File: config.mk
export PLATFORM = ihp-sg13g2
export DESIGN_NAME = axi_read_arbiter
export DESIGN_NICKNAME = d
export VERILOG_FILES = /design/src/rtl/rd_arb_pkg.sv /design/src/rtl/rr_arbiter.sv /design/src/rtl/axi_read_arbiter.sv
export SDC_FILE = /design/constraint.sdc
export NUM_CORES = 1
export LEC_CHECK = 0
export BUFFER_PORTS_ARGS = -buffer_cell sg13g2_buf_1
export CORE_MARGIN = 35
export CORE_UTILIZATION = 40
export DETAILED_ROUTE_END_ITERATION = 10
export GPL_TIMING_DRIVEN = 0
export PLACE_DENSITY = 0.66
export RECOVER_POWER = 100
export SYNTH_ARGS = -nofsm -noshare
export SYNTH_HDL_FRONTEND = slang
export SYNTH_SLANG_ARGS = --single-unit
File: constraint.sdc
create_clock -name clk -period 1 [get_ports clk]
set_input_delay 0.1 -clock clk [delete_from_list [all_inputs] [get_ports clk]]
set_output_delay 0.1 -clock clk [all_outputs]
set_load 0.01 [all_outputs]
File: src/rtl/rd_arb_pkg.sv
// Shared types and constants for the AXI read-command arbiter.
// - arb_state_t / IDLE, ISSUE, BURST : arbiter FSM encoding
// - AXI_BURST_* : AXI read burst-type encodings
// - rr_next() : circular successor of a requester index
package rd_arb_pkg;

  typedef logic [1:0] arb_state_t;

  localparam arb_state_t IDLE  = 2'd0;
  localparam arb_state_t ISSUE = 2'd1;
  localparam arb_state_t BURST = 2'd2;

  localparam logic [1:0] AXI_BURST_FIXED = 2'b00;
  localparam logic [1:0] AXI_BURST_INCR  = 2'b01;
  localparam logic [1:0] AXI_BURST_WRAP  = 2'b10;

  // Circular successor of idx among n requesters.
  function automatic int unsigned rr_next(input int unsigned idx, input int unsigned n);
    return (idx + 1 >= n) ? 0 : idx + 1;
  endfunction

endpackage

File: src/rtl/rr_arbiter.sv
// Combinational round-robin picker.
// Ports:
//   pending_i  : requesters with a burst waiting
//   ptr_i      : highest-priority index this round
//   gnt_o      : one-hot grant (first pending at or after ptr_i, circular)
//   gnt_idx_o  : binary index of the grant
//   gnt_vld_o  : any pending requester found
module rr_arbiter #(
  parameter int unsigned NUM_REQ = 2
) (
  input  logic [NUM_REQ-1:0]         pending_i,
  input  logic [$clog2(NUM_REQ)-1:0] ptr_i,
  output logic [NUM_REQ-1:0]         gnt_o,
  output logic [$clog2(NUM_REQ)-1:0] gnt_idx_o,
  output logic                       gnt_vld_o
);
  localparam int unsigned PtrW = $clog2(NUM_REQ);

  always_comb begin
    logic [PtrW-1:0] idx;
    idx       = '0;
    gnt_o     = '0;
    gnt_idx_o = '0;
    gnt_vld_o = 1'b0;
    for (int unsigned k = 0; k < NUM_REQ; k++) begin
      idx = PtrW'((32'(ptr_i) + k) % NUM_REQ);
      if (!gnt_vld_o && pending_i[idx]) begin
        gnt_o[idx] = 1'b1;
        gnt_idx_o  = idx;
        gnt_vld_o  = 1'b1;
      end
    end
  end

endmodule

File: src/rtl/axi_read_arbiter.sv
// Shares one AXI burst-read command port among NUM_REQ readers.
// Each requester owns a one-deep pending slot; slots are granted round-robin, a one-cycle
// start_read_o is issued with the slot's fields, R-channel valid/last are routed to the owner
// and ownership is released on the accepted last beat.
// Ports:
//   clk, rst_n                  : clock, async active-low reset
//   req_start_read_i / req_read_*_i : per-requester command pulse and packed fields
//   req_busy_o, req_rvalid_o, req_rlast_o, req_done_o, req_overflow_o : per-requester status
//   start_read_o, read_*_o      : command to the burst master
//   rvalid_i, rready_i, rlast_i : monitored R channel
//   wdog_err_o                  : sticky watchdog error
// Optional: define RD_ARB_WDOG_EN to add a BURST watchdog (WDOG_CYCLES) that force-releases the
// owner when no beat arrives in time; otherwise wdog_err_o is tied 0.
module axi_read_arbiter
  import rd_arb_pkg::*;
#(
  parameter int unsigned NUM_REQ    = 2,
  parameter int unsigned ADDR_WIDTH = 32,
  parameter int unsigned LEN_WIDTH  = 32
`ifdef RD_ARB_WDOG_EN
  ,
  parameter int unsigned WDOG_CYCLES = 1024
`endif
) (
  input  logic                          clk,
  input  logic                          rst_n,
  input  logic [NUM_REQ-1:0]            req_start_read_i,
  input  logic [NUM_REQ*ADDR_WIDTH-1:0] req_read_addr_i,
  input  logic [NUM_REQ*LEN_WIDTH-1:0]  req_read_len_i,
  input  logic [NUM_REQ*3-1:0]          req_read_size_i,
  input  logic [NUM_REQ*2-1:0]          req_read_burst_i,
  output logic [NUM_REQ-1:0]            req_busy_o,
  output logic [NUM_REQ-1:0]            req_rvalid_o,
  output logic [NUM_REQ-1:0]            req_rlast_o,
  output logic [NUM_REQ-1:0]            req_done_o,
  output logic                          start_read_o,
  output logic [ADDR_WIDTH-1:0]         read_addr_o,
  output logic [LEN_WIDTH-1:0]          read_len_o,
  output logic [2:0]                    read_size_o,
  output logic [1:0]                    read_burst_o,
  input  logic                          rvalid_i,
  input  logic                          rready_i,
  input  logic                          rlast_i,
  output logic [NUM_REQ-1:0]            req_overflow_o,
  output logic                          wdog_err_o
);
  localparam int unsigned PtrW = $clog2(NUM_REQ);

  typedef struct packed {
    logic [ADDR_WIDTH-1:0] addr;
    logic [LEN_WIDTH-1:0]  len;
    logic [2:0]            size;
    logic [1:0]            burst;
  } cmd_t;

  arb_state_t         state_q, state_d;
  logic [PtrW-1:0]    owner_q, owner_d;
  logic [PtrW-1:0]    rr_q, rr_d;
  logic [NUM_REQ-1:0] valid_q, valid_d;
  logic [NUM_REQ-1:0] done_q, done_d;
  logic [NUM_REQ-1:0] ovf_q, ovf_d;
  logic [NUM_REQ-1:0] accept;
  cmd_t               cmd_q [NUM_REQ];

  logic [NUM_REQ-1:0] gnt;
  logic [PtrW-1:0]    gnt_idx;
  logic               gnt_vld;
  logic               beat;
  logic               wdog_fire;
  logic               release_w;

  // In IDLE nothing is in flight, so every valid slot is a pending request.
  rr_arbiter #(
    .NUM_REQ (NUM_REQ)
  ) u_rr (
    .pending_i (valid_q),
    .ptr_i     (rr_q),
    .gnt_o     (gnt),
    .gnt_idx_o (gnt_idx),
    .gnt_vld_o (gnt_vld)
  );

  assign beat      = rvalid_i & rready_i;
  assign release_w = (state_q == BURST) && ((beat && rlast_i) || wdog_fire);

  always_comb begin
    state_d = state_q;
    owner_d = owner_q;
    rr_d    = rr_q;
    valid_d = valid_q;
    done_d  = '0;
    ovf_d   = ovf_q;
    accept  = '0;
    for (int unsigned i = 0; i < NUM_REQ; i++) begin
      // The owner's slot frees on the release edge, so a re-request then is accepted.
      if (req_start_read_i[i]) begin
        if (!valid_q[i] || (release_w && owner_q == PtrW'(i))) accept[i] = 1'b1;
        else                                                    ovf_d[i]  = 1'b1;
      end
      if (release_w && owner_q == PtrW'(i)) begin
        done_d[i]  = 1'b1;
        valid_d[i] = 1'b0;
      end
      if (accept[i]) valid_d[i] = 1'b1;
    end
    case (state_q)
      IDLE: begin
        if (gnt_vld) begin
          owner_d = gnt_idx;
          state_d = ISSUE;
        end
      end
      ISSUE: state_d = BURST;
      BURST: begin
        if (release_w) begin
          rr_d    = PtrW'(rr_next(32'(owner_q), NUM_REQ));
          state_d = IDLE;
        end
      end
      default: state_d = IDLE;
    endcase
  end

  always_ff @(posedge clk or negedge rst_n) begin
    if (!rst_n) begin
      state_q <= IDLE;
      owner_q <= '0;
      rr_q    <= '0;
      valid_q <= '0;
      done_q  <= '0;
      ovf_q   <= '0;
      for (int unsigned i = 0; i < NUM_REQ; i++) cmd_q[i] <= '0;
    end else begin
      state_q <= state_d;
      owner_q <= owner_d;
      rr_q    <= rr_d;
      valid_q <= valid_d;
      done_q  <= done_d;
      ovf_q   <= ovf_d;
      for (int unsigned i = 0; i < NUM_REQ; i++) begin
        if (accept[i]) begin
          cmd_q[i].addr  <= req_read_addr_i[i*ADDR_WIDTH +: ADDR_WIDTH];
          cmd_q[i].len   <= req_read_len_i[i*LEN_WIDTH +: LEN_WIDTH];
          cmd_q[i].size  <= req_read_size_i[i*3 +: 3];
          cmd_q[i].burst <= req_read_burst_i[i*2 +: 2];
        end
      end
    end
  end

  always_comb begin
    start_read_o = 1'b0;
    read_addr_o  = '0;
    read_len_o   = '0;
    read_size_o  = '0;
    read_burst_o = '0;
    if (state_q == ISSUE) begin
      start_read_o = 1'b1;
      read_addr_o  = cmd_q[owner_q].addr;
      read_len_o   = cmd_q[owner_q].len;
      read_size_o  = cmd_q[owner_q].size;
      read_burst_o = cmd_q[owner_q].burst;
    end
  end

  always_comb begin
    req_rvalid_o = '0;
    req_rlast_o  = '0;
    for (int unsigned i = 0; i < NUM_REQ; i++) begin
      if (state_q == BURST && owner_q == PtrW'(i)) begin
        req_rvalid_o[i] = rvalid_i;
        req_rlast_o[i]  = rlast_i;
      end
    end
  end

  assign req_busy_o     = valid_q;
  assign req_done_o     = done_q;
  assign req_overflow_o = ovf_q;

`ifdef RD_ARB_WDOG_EN
  localparam int unsigned WdogW = $clog2(WDOG_CYCLES + 1);

  logic [WdogW-1:0] wdog_cnt_q, wdog_cnt_d;
  logic             wdog_err_q;

  // Fires in the WDOG_CYCLES-th consecutive beat-less BURST cycle.
  assign wdog_fire = (state_q == BURST) && !beat && (wdog_cnt_q == WdogW'(WDOG_CYCLES - 1));

  always_comb begin
    wdog_cnt_d = wdog_cnt_q + 1'b1;
    if (state_q != BURST || beat || wdog_fire) wdog_cnt_d = '0;
  end

  always_ff @(posedge clk or negedge rst_n) begin
    if (!rst_n) begin
      wdog_cnt_q <= '0;
      wdog_err_q <= 1'b0;
    end else begin
      wdog_cnt_q <= wdog_cnt_d;
      if (wdog_fire) wdog_err_q <= 1'b1;
    end
  end

  assign wdog_err_o = wdog_err_q;
`else
  assign wdog_fire  = 1'b0;
  assign wdog_err_o = 1'b0;
`endif

endmodule

==> flow_metrics.py, run 1 <==
metrics = {
    "grt": {
        "grt_pass1_wl_um": 57470,
        "grt_max_degree": 17,
        "track_usage_pct": 8.638,
        "grt_overflow": 0,
        "antenna_found_initial": 0,
        "grt_pass1_vias": 6858,
    },
    "synth": {
        "ys_ff_latch": 148,
        "yosysWarningCount": 1,
        "syn_nets": 717,
        "synthXorXnorAreaFrac_pct": 0,
        "synth_top_area_cell": "dfrbpq_1",
        "synth_compound_area_share_pct": 5.777,
        "synth_area_um2": 12370,
        "yosysUniqueCellTypes": 18,
        "synth_area_leaders": "dfrbpq_1 (59%), mux2_1 (20%), nand2b_1 (5.4%)",
        "synthMuxAreaShare_pct": 20.23,
        "yosys.area_share.simple_pct": 10.53,
        "synth_seq_area_share_pct": 58.59,
        "syn_inst": 572,
        "synth.top_cell.area_share_pct": 58.59,
        "synth_comb_area_leader": "multiplexers",
        "avgSynthCellArea_um2": 21.63,
    },
    "drt": {
        "vias": 6388,
        "wl_um": 41760,
        "drcViolationCount": 0,
        "antenna_left": 0,
        "wl_per_cell_um": 37.55,
        "drt_first_pass_iters": 6,
        "vias_per_cell": 5.745,
        "initialDrtViolationCount": 324,
    },
    "clocking": {
        "clock_path_buffers": 3,
        "cts.clk_slew.worst_paths_ns": 0.02,
        "cts_tree": "built",
        "cts.sinks": 148,
        "cts_inserted_buffers": 49,
        "root_buffer": "buf_8",
        "worstSkewPairLatency_ns": 0.37,
        "htreeDepth": 5,
    },
    "timing": {
        "period_minus_slack_ns": 1.336,
        "worstMarginPinSlew_ns": 0.2451,
        "setup_violations": 214,
        "rsz0062_at_grt": "yes",
        "relSlewSlack_pct": 90.22,
        "worst_slack_ns": -0.3361,
        "slew_violations": 0,
        "timing.fmax_mhz": 748.4,
        "skew_ns": 0.005527,
        "finalHoldViolations": 0,
        "drv_fanout": 1,
        "fin_crit_sh_pct": 133.6,
    },
    "setup_path": {
        "reg2regPathDepth": 11,
        "cp_cell_sequence": "buf_8 -> buf_16 -> buf_16 -> buf_16 -> buf_16 -> nand2b_1 -> a21oi_2 -> buf_2",
        "cp.required_ns": 0.90,
        "crit_arrival_ns": 1.24,
        "crit_type": "flip-flop to output port",
        "reg2reg_to": "cmd_q[53]$_DFFE_PN0P_",
        "crit_slowest_cell": "dfrbpq_1",
        "crit_path_start_kind": "flip-flop",
        "worstPathMaxFanout": 8,
        "crit_top_cell": "buf_16",
        "endpoint_kind": "output port",
        "critPathMaxStageDelay_ns": 0.18,
        "r2r_start": "owner_q$_DFFE_PN0P_",
        "r2r_slack_ns": -0.32,
    },
    "pwr": {
        "total_power_mw": 28.87,
        "total_leakage_power_nw": 799.4,
        "power.density_nw_per_um2": 1331,
        "vdd_drop_max_v": 0.01529,
    },
    "floorplanning": {
        "die_h_um": 245.9,
        "die_area_um2": 60460,
        "initial_core_util_pct": 41.41,
        "die_w_um": 245.9,
        "core_area_um2": 29880,
        "ios": 226,
        "tap_cells": 0,
        "placementRows": 45,
    },
    "place": {
        "port_buffers": 224,
        "dp_hpwl_um": 27640,
        "place_congestion": 0.5675,
        "place_inst": 860,
    },
    "cells_and_area": {
        "drive_gt1_share_pct": 26.80,
        "nets": 1247,
        "syn_to_final_growth_pct": 75.29,
        "instances_no_fill": 1112,
        "antenna_cells": 0,
    },
    "worst_hold_path": {
        "hold-path-endpoint": "state_q[1]$_DFFE_PN0P_",
        "min_from": "rready_i",
        "holdPathStages": 4,
        "hp-class": "input port to flip-flop",
    },
    "run_status": {
        "violations": "max-fanout violations, negative setup slack",
        "status": "finished with violations",
    },
    "run": {
        "drv_cap": 0,
    },
}
-- timing repair --
item	CTS	global route
setup buffers	52	57
resized for setup	322	97
endpoints found under the hold margin	142	0
setup endpoints to repair	214	222
pin swaps	31	18
hold buffers	140	0
-- state kept, by name (all words and copies together), names as in the netlist --
signal / count
rr_q: 1
cmd_q: 138
owner_q: 1
req_busy_o: 2
state_q: 2
req_done_o: 2
req_overflow_o: 2
-- power by group --
part | total (mW) | internal, mW | switching [mW]
Clock | 6.91 | 4.77 | 2.14
Sequential | 12.9 | 11.8 | 1.08
Combinational | 9.07 | 5.52 | 3.55
Total | 28.9 | 22.1 | 6.77
-- area by class of cell --
class                           count  area (um^2)
Clock inverter                     12        65.32
Sequential cell                   148         7254
Clock buffer                       49         1504
Buffer                             33        999.7
Fill cell                        1100         8192
Tie cell                            1        7.258
Timing Repair Buffer              489         6984
Inverter                            5        34.47
Multi-Input combinational cell    375         4843
-- cell usage after synthesis (all sizes together) --
| master | n |
|---|---|
| nand3 | 1 |
| tielo | 1 |
| nor2 | 6 |
| inv | 5 |
| nand2b | 74 |
| nand3b | 1 |
| o21ai | 6 |
| or2 | 2 |
| nand4 | 1 |
| nand2 | 74 |
| a21oi | 70 |
| dfrbpq | 148 |
| buf | 43 |
| a21o | 2 |
| mux2 | 138 |
-- cell usage in the layout (no fill, tap or decap) --
cell,synthesis,routed
dfrbpq_1,148,146
inv_2,0,1
a21o_1,2,2
nor2_1,6,2
nand3_1,1,1
tielo,1,1
nand2_1,74,57
or2_1,2,2
nor2_2,0,4
nand4_1,1,1
o21ai_1,6,6
inv_4,0,1
dfrbpq_2,0,2
nand2_2,0,17
nand2b_2,0,1
buf_8,0,81
a21oi_1,70,26
inv_1,5,15
buf_4,14,3
buf_1,24,203
nand2b_1,74,73
nand3b_1,1,1
buf_16,4,68
buf_2,1,76
a21oi_2,0,44
dlygate4sd3_1,0,140
mux2_1,138,138
-- logic make-up after synthesis --
logic type             count (synthesis)
AO/OA/AOI/OAI                         78
buffers and inverters                 48
flip-flops                           148
multiplexers                         138
other                                  1
AND/OR/NAND/NOR                      159
-- worst max-delay path by stage --
stage / start / endpoint / slack [ns] / cells after the start
after floorplan: owner_q$_DFFE_PN0P_ / cmd_q[127]$_DFFE_PN0P_ / -0.1 / 9
after global placement: rst_n / cmd_q[85]$_DFFE_PN0P_ / -2.94 / 1
after detailed placement: owner_q$_DFFE_PN0P_ / cmd_q[134]$_DFFE_PN0P_ / -0.84 / 11
after CTS: owner_q$_DFFE_PN0P_ / read_addr_o[5] / -0.35 / 8
after global routing: owner_q$_DFFE_PN0P_ / read_len_o[22] / -0.43 / 8
final: owner_q$_DFFE_PN0P_ / read_len_o[4] / -0.34 / 8
-- through the flow --
stage	utilization [%]	TNS, ns	instance area [um^2]	setup slack [ns]	hold WS, ns
final	72.59	-54.42	21690	-0.3361	0.04160
after global routing	72.59	-73.41	21690	-0.4340	0.05574
after CTS	70.17	-55.87	20970	-0.3519	0.01823
after detailed placement	48.57	-91.38	14520	-0.8384	0.2746
after global placement	47.02	-469.45	14050	-2.944	0.2725
after floorplan	-	-7.096	12430	-0.09711	0.1968
-- metal layers --
| layer | wire (um) | global-route usage, % | share of wire, % |
|---|---|---|---|
| Metal4 | 1155 | 0.1468 | 2.8 |
| Metal5 | 0 | 0 | 0 |
| Metal2 | 23060 | 21.70 | 55 |
| Metal3 | 17540 | 13.54 | 42 |
-- worst max-delay path: cells and delay by family (launching register included) --
family / cells / cell delay (ns)
AOI/OAI and AO/OA: 1 / 0.08
buffers and inverters: 6 / 0.49
DFF: 1 / 0.18
and+or+nand+nor: 1 / 0.11
(Power assumes the default switching activity.)
==> run 2, diff against run 1 <==
Settings changed: PLACE_DENSITY 0.66 to 0.63.
Clock period 1 ns to 1.5 ns, I/O delays scaled along.
==> run 2 against run 1 <==
Against the previous run:
- critical path depth stayed put
- largest power group unchanged
- the flow finishes with violations (max-fanout violations)
- non-clock buffer count is 37 lower
- wire length is 7.9% lower
- critical endpoint is now read_addr_o[3]
- clock power is 33% lower
==> flow_metrics.py, run 2 (same netlist as run 1, synthesis figures left out) <==
metrics = {
    "timing": {
        "finalHoldViolations": 0,
        "relSlewSlack_pct": 89.30,
        "worstMarginPinSlew_ns": 0.2682,
        "setup_violations": 0,
        "drv_fanout": 1,
        "fin_crit_sh_pct": 96.09,
        "slew_violations": 0,
        "skew_ns": 0.006979,
        "timing.fmax_mhz": 693.8,
        "rsz0062_at_grt": "yes",
        "period_minus_slack_ns": 1.441,
    },
    "place": {
        "port_buffers": 224,
        "dp_hpwl_um": 28220,
        "place_inst": 860,
        "place_congestion": 0.5839,
    },
    "grt": {
        "grt_pass1_vias": 6681,
        "grt_max_degree": 17,
        "grt_use_metal2_pct": 19.72,
        "grt_overflow": 0,
        "top_usage_layer": "Metal2",
        "antenna_found_initial": 0,
        "grt_pass1_wl_um": 54530,
        "metal3_usage_pct": 13.38,
        "use_metal4_pct": 0.04195,
        "track_usage_pct": 8.130,
    },
    "drt": {
        "drcViolationCount": 0,
        "antenna_left": 0,
        "initialDrtViolationCount": 257,
        "drt_first_pass_iters": 4,
        "vias_per_cell": 5.714,
        "wl_per_cell_um": 35.79,
        "wl_um": 38480,
        "vias": 6143,
    },
    "floorplanning": {
        "ios": 226,
        "tap_cells": 0,
        "initial_core_util_pct": 41.41,
        "core_area_um2": 29880,
        "die_area_um2": 60460,
        "placementRows": 45,
        "die_h_um": 245.9,
        "die_w_um": 245.9,
    },
    "pwr": {
        "total_power_mw": 17.78,
        "vdd_drop_max_v": 0.01324,
        "p_seq_share_pct": 48.0,
        "internal_power_mw": 13.68,
        "power.density_nw_per_um2": 928.3,
        "clockPowerShare_pct": 25.9,
        "total_leakage_power_nw": 878.3,
        "p_sw_share_pct": 23.05,
        "pwr-share-comb_pct": 26.1,
        "switching_power_mw": 4.099,
    },
    "cells_and_area": {
        "instances_no_fill": 1075,
        "largest_register_ff_count": 138,
        "syn_to_final_growth_pct": 54.78,
        "nets": 1210,
        "final_common_cell": "buf_1",
        "antenna_cells": 0,
        "drive_gt1_share_pct": 17.77,
        "top_register": "cmd_q",
        "post-route-util_pct": 64.09,
        "layout_common_cells": "buf_1 (227), dfrbpq_1 (146), dlygate4sd3_1 (140), mux2_1 (138), nand2_1 (74)",
    },
    "clocking": {
        "clock_path_buffers": 3,
        "worstSkewPairLatency_ns": 0.37,
        "cts.sinks": 148,
        "cts.clk_slew.worst_paths_ns": 0.02,
        "cts_tree": "built",
        "cts_inserted_buffers": 49,
        "htreeDepth": 5,
        "root_buffer": "buf_8",
    },
    "setup_path": {
        "crit_type": "flip-flop to output port",
        "endpoint_kind": "output port",
        "cp.required_ns": 1.35,
        "crit_arrival_ns": 1.29,
        "crit_path_start_kind": "flip-flop",
        "worstPathMaxFanout": 8,
    },
    "run_status": {
        "violations": "max-fanout violations",
        "status": "finished with violations",
    },
    "run": {
        "drv_cap": 0,
    },
    "worst_hold_path": {
        "hp-class": "input port to flip-flop",
    },
}
## run 2: worst max-delay path: stages, from the launching register on
cell and delay (ns):
dfrbpq_1 0.18, buf_8 0.09, buf_8 0.08, buf_16 0.08, buf_8 0.07, buf_4 0.09, nand2b_1 0.12, a21oi_2 0.10
buf_2 0.11
## run 2: area by class of cell
type | count | area (um^2)
Clock buffer | 49 | 1504
Timing Repair Buffer | 443 | 4973
Inverter | 5 | 27.22
Fill cell | 1341 | 10730
Buffer | 42 | 680.4
Sequential cell | 148 | 7254
Tie cell | 1 | 7.258
Clock inverter | 12 | 65.32
Multi-Input combinational cell | 375 | 4641
## run 2: metal layers
layer,routed length [um],vias up
Metal1,-,3058
Metal2,20570,2973
Metal3,17290,112
Metal4,614,0
Metal5,0,-
## run 2: metrics by stage
stage | setup TNS (ns) | worst slack [ns] | cell area (um^2) | hold slack, ns
3_3_place_gp | -335.30 | -2.311 | 14000 | 0.2729
2_1_floorplan | 0 | 0.4020 | 12370 | 0.2468
4_1_cts | 0 | 0.01984 | 18690 | 0.04835
5_1_grt | -0.08221 | -0.03283 | 19150 | 0.05792
6_report | 0 | 0.05863 | 19150 | 0.07470
3_5_place_dp | -6.356 | -0.3603 | 14460 | 0.2814
## run 2: path summary, 6_finish.rpt
check                                               from                       endpoint  slack (ns)  cells past startpoint
min reg2reg                req_overflow_o[0]$_DFFE_PN0P_  req_overflow_o[0]$_DFFE_PN0P_        0.28                      1
min                                             rready_i        req_done_o[0]$_DFF_PN0_        0.07                      4
min in group asynchronous                          rst_n  req_overflow_o[0]$_DFFE_PN0P_        0.23                      3
max                                  owner_q$_DFFE_PN0P_                 read_addr_o[3]        0.06                      8
max reg2reg                          owner_q$_DFFE_PN0P_         cmd_q[136]$_DFFE_PN0P_        0.10                     11
max in group asynchronous                          rst_n          cmd_q[11]$_DFFE_PN0P_        0.58                      5
## run 2: repair_timing
item                                   4_1_cts  5_1_grt
endpoints found under the hold margin      142        0
resized for setup                           87       81
hold buffers                               140        0
setup endpoints to repair                  114      121
setup buffers                                7        8
pin swaps                                    2       10
## run 2: power groups by stage
stage | combinational [mW] | clock [mW] | sequential (mW)
final | 4.64 | 4.60 | 8.54
after global routing | 5.01 | 4.82 | 8.67
after global placement | 3.33 | 0 | 8.56
after floorplan | 2.33 | 0 | 8.32
after CTS | 4.20 | 4.62 | 8.52
after detailed placement | 3.57 | 0 | 8.56
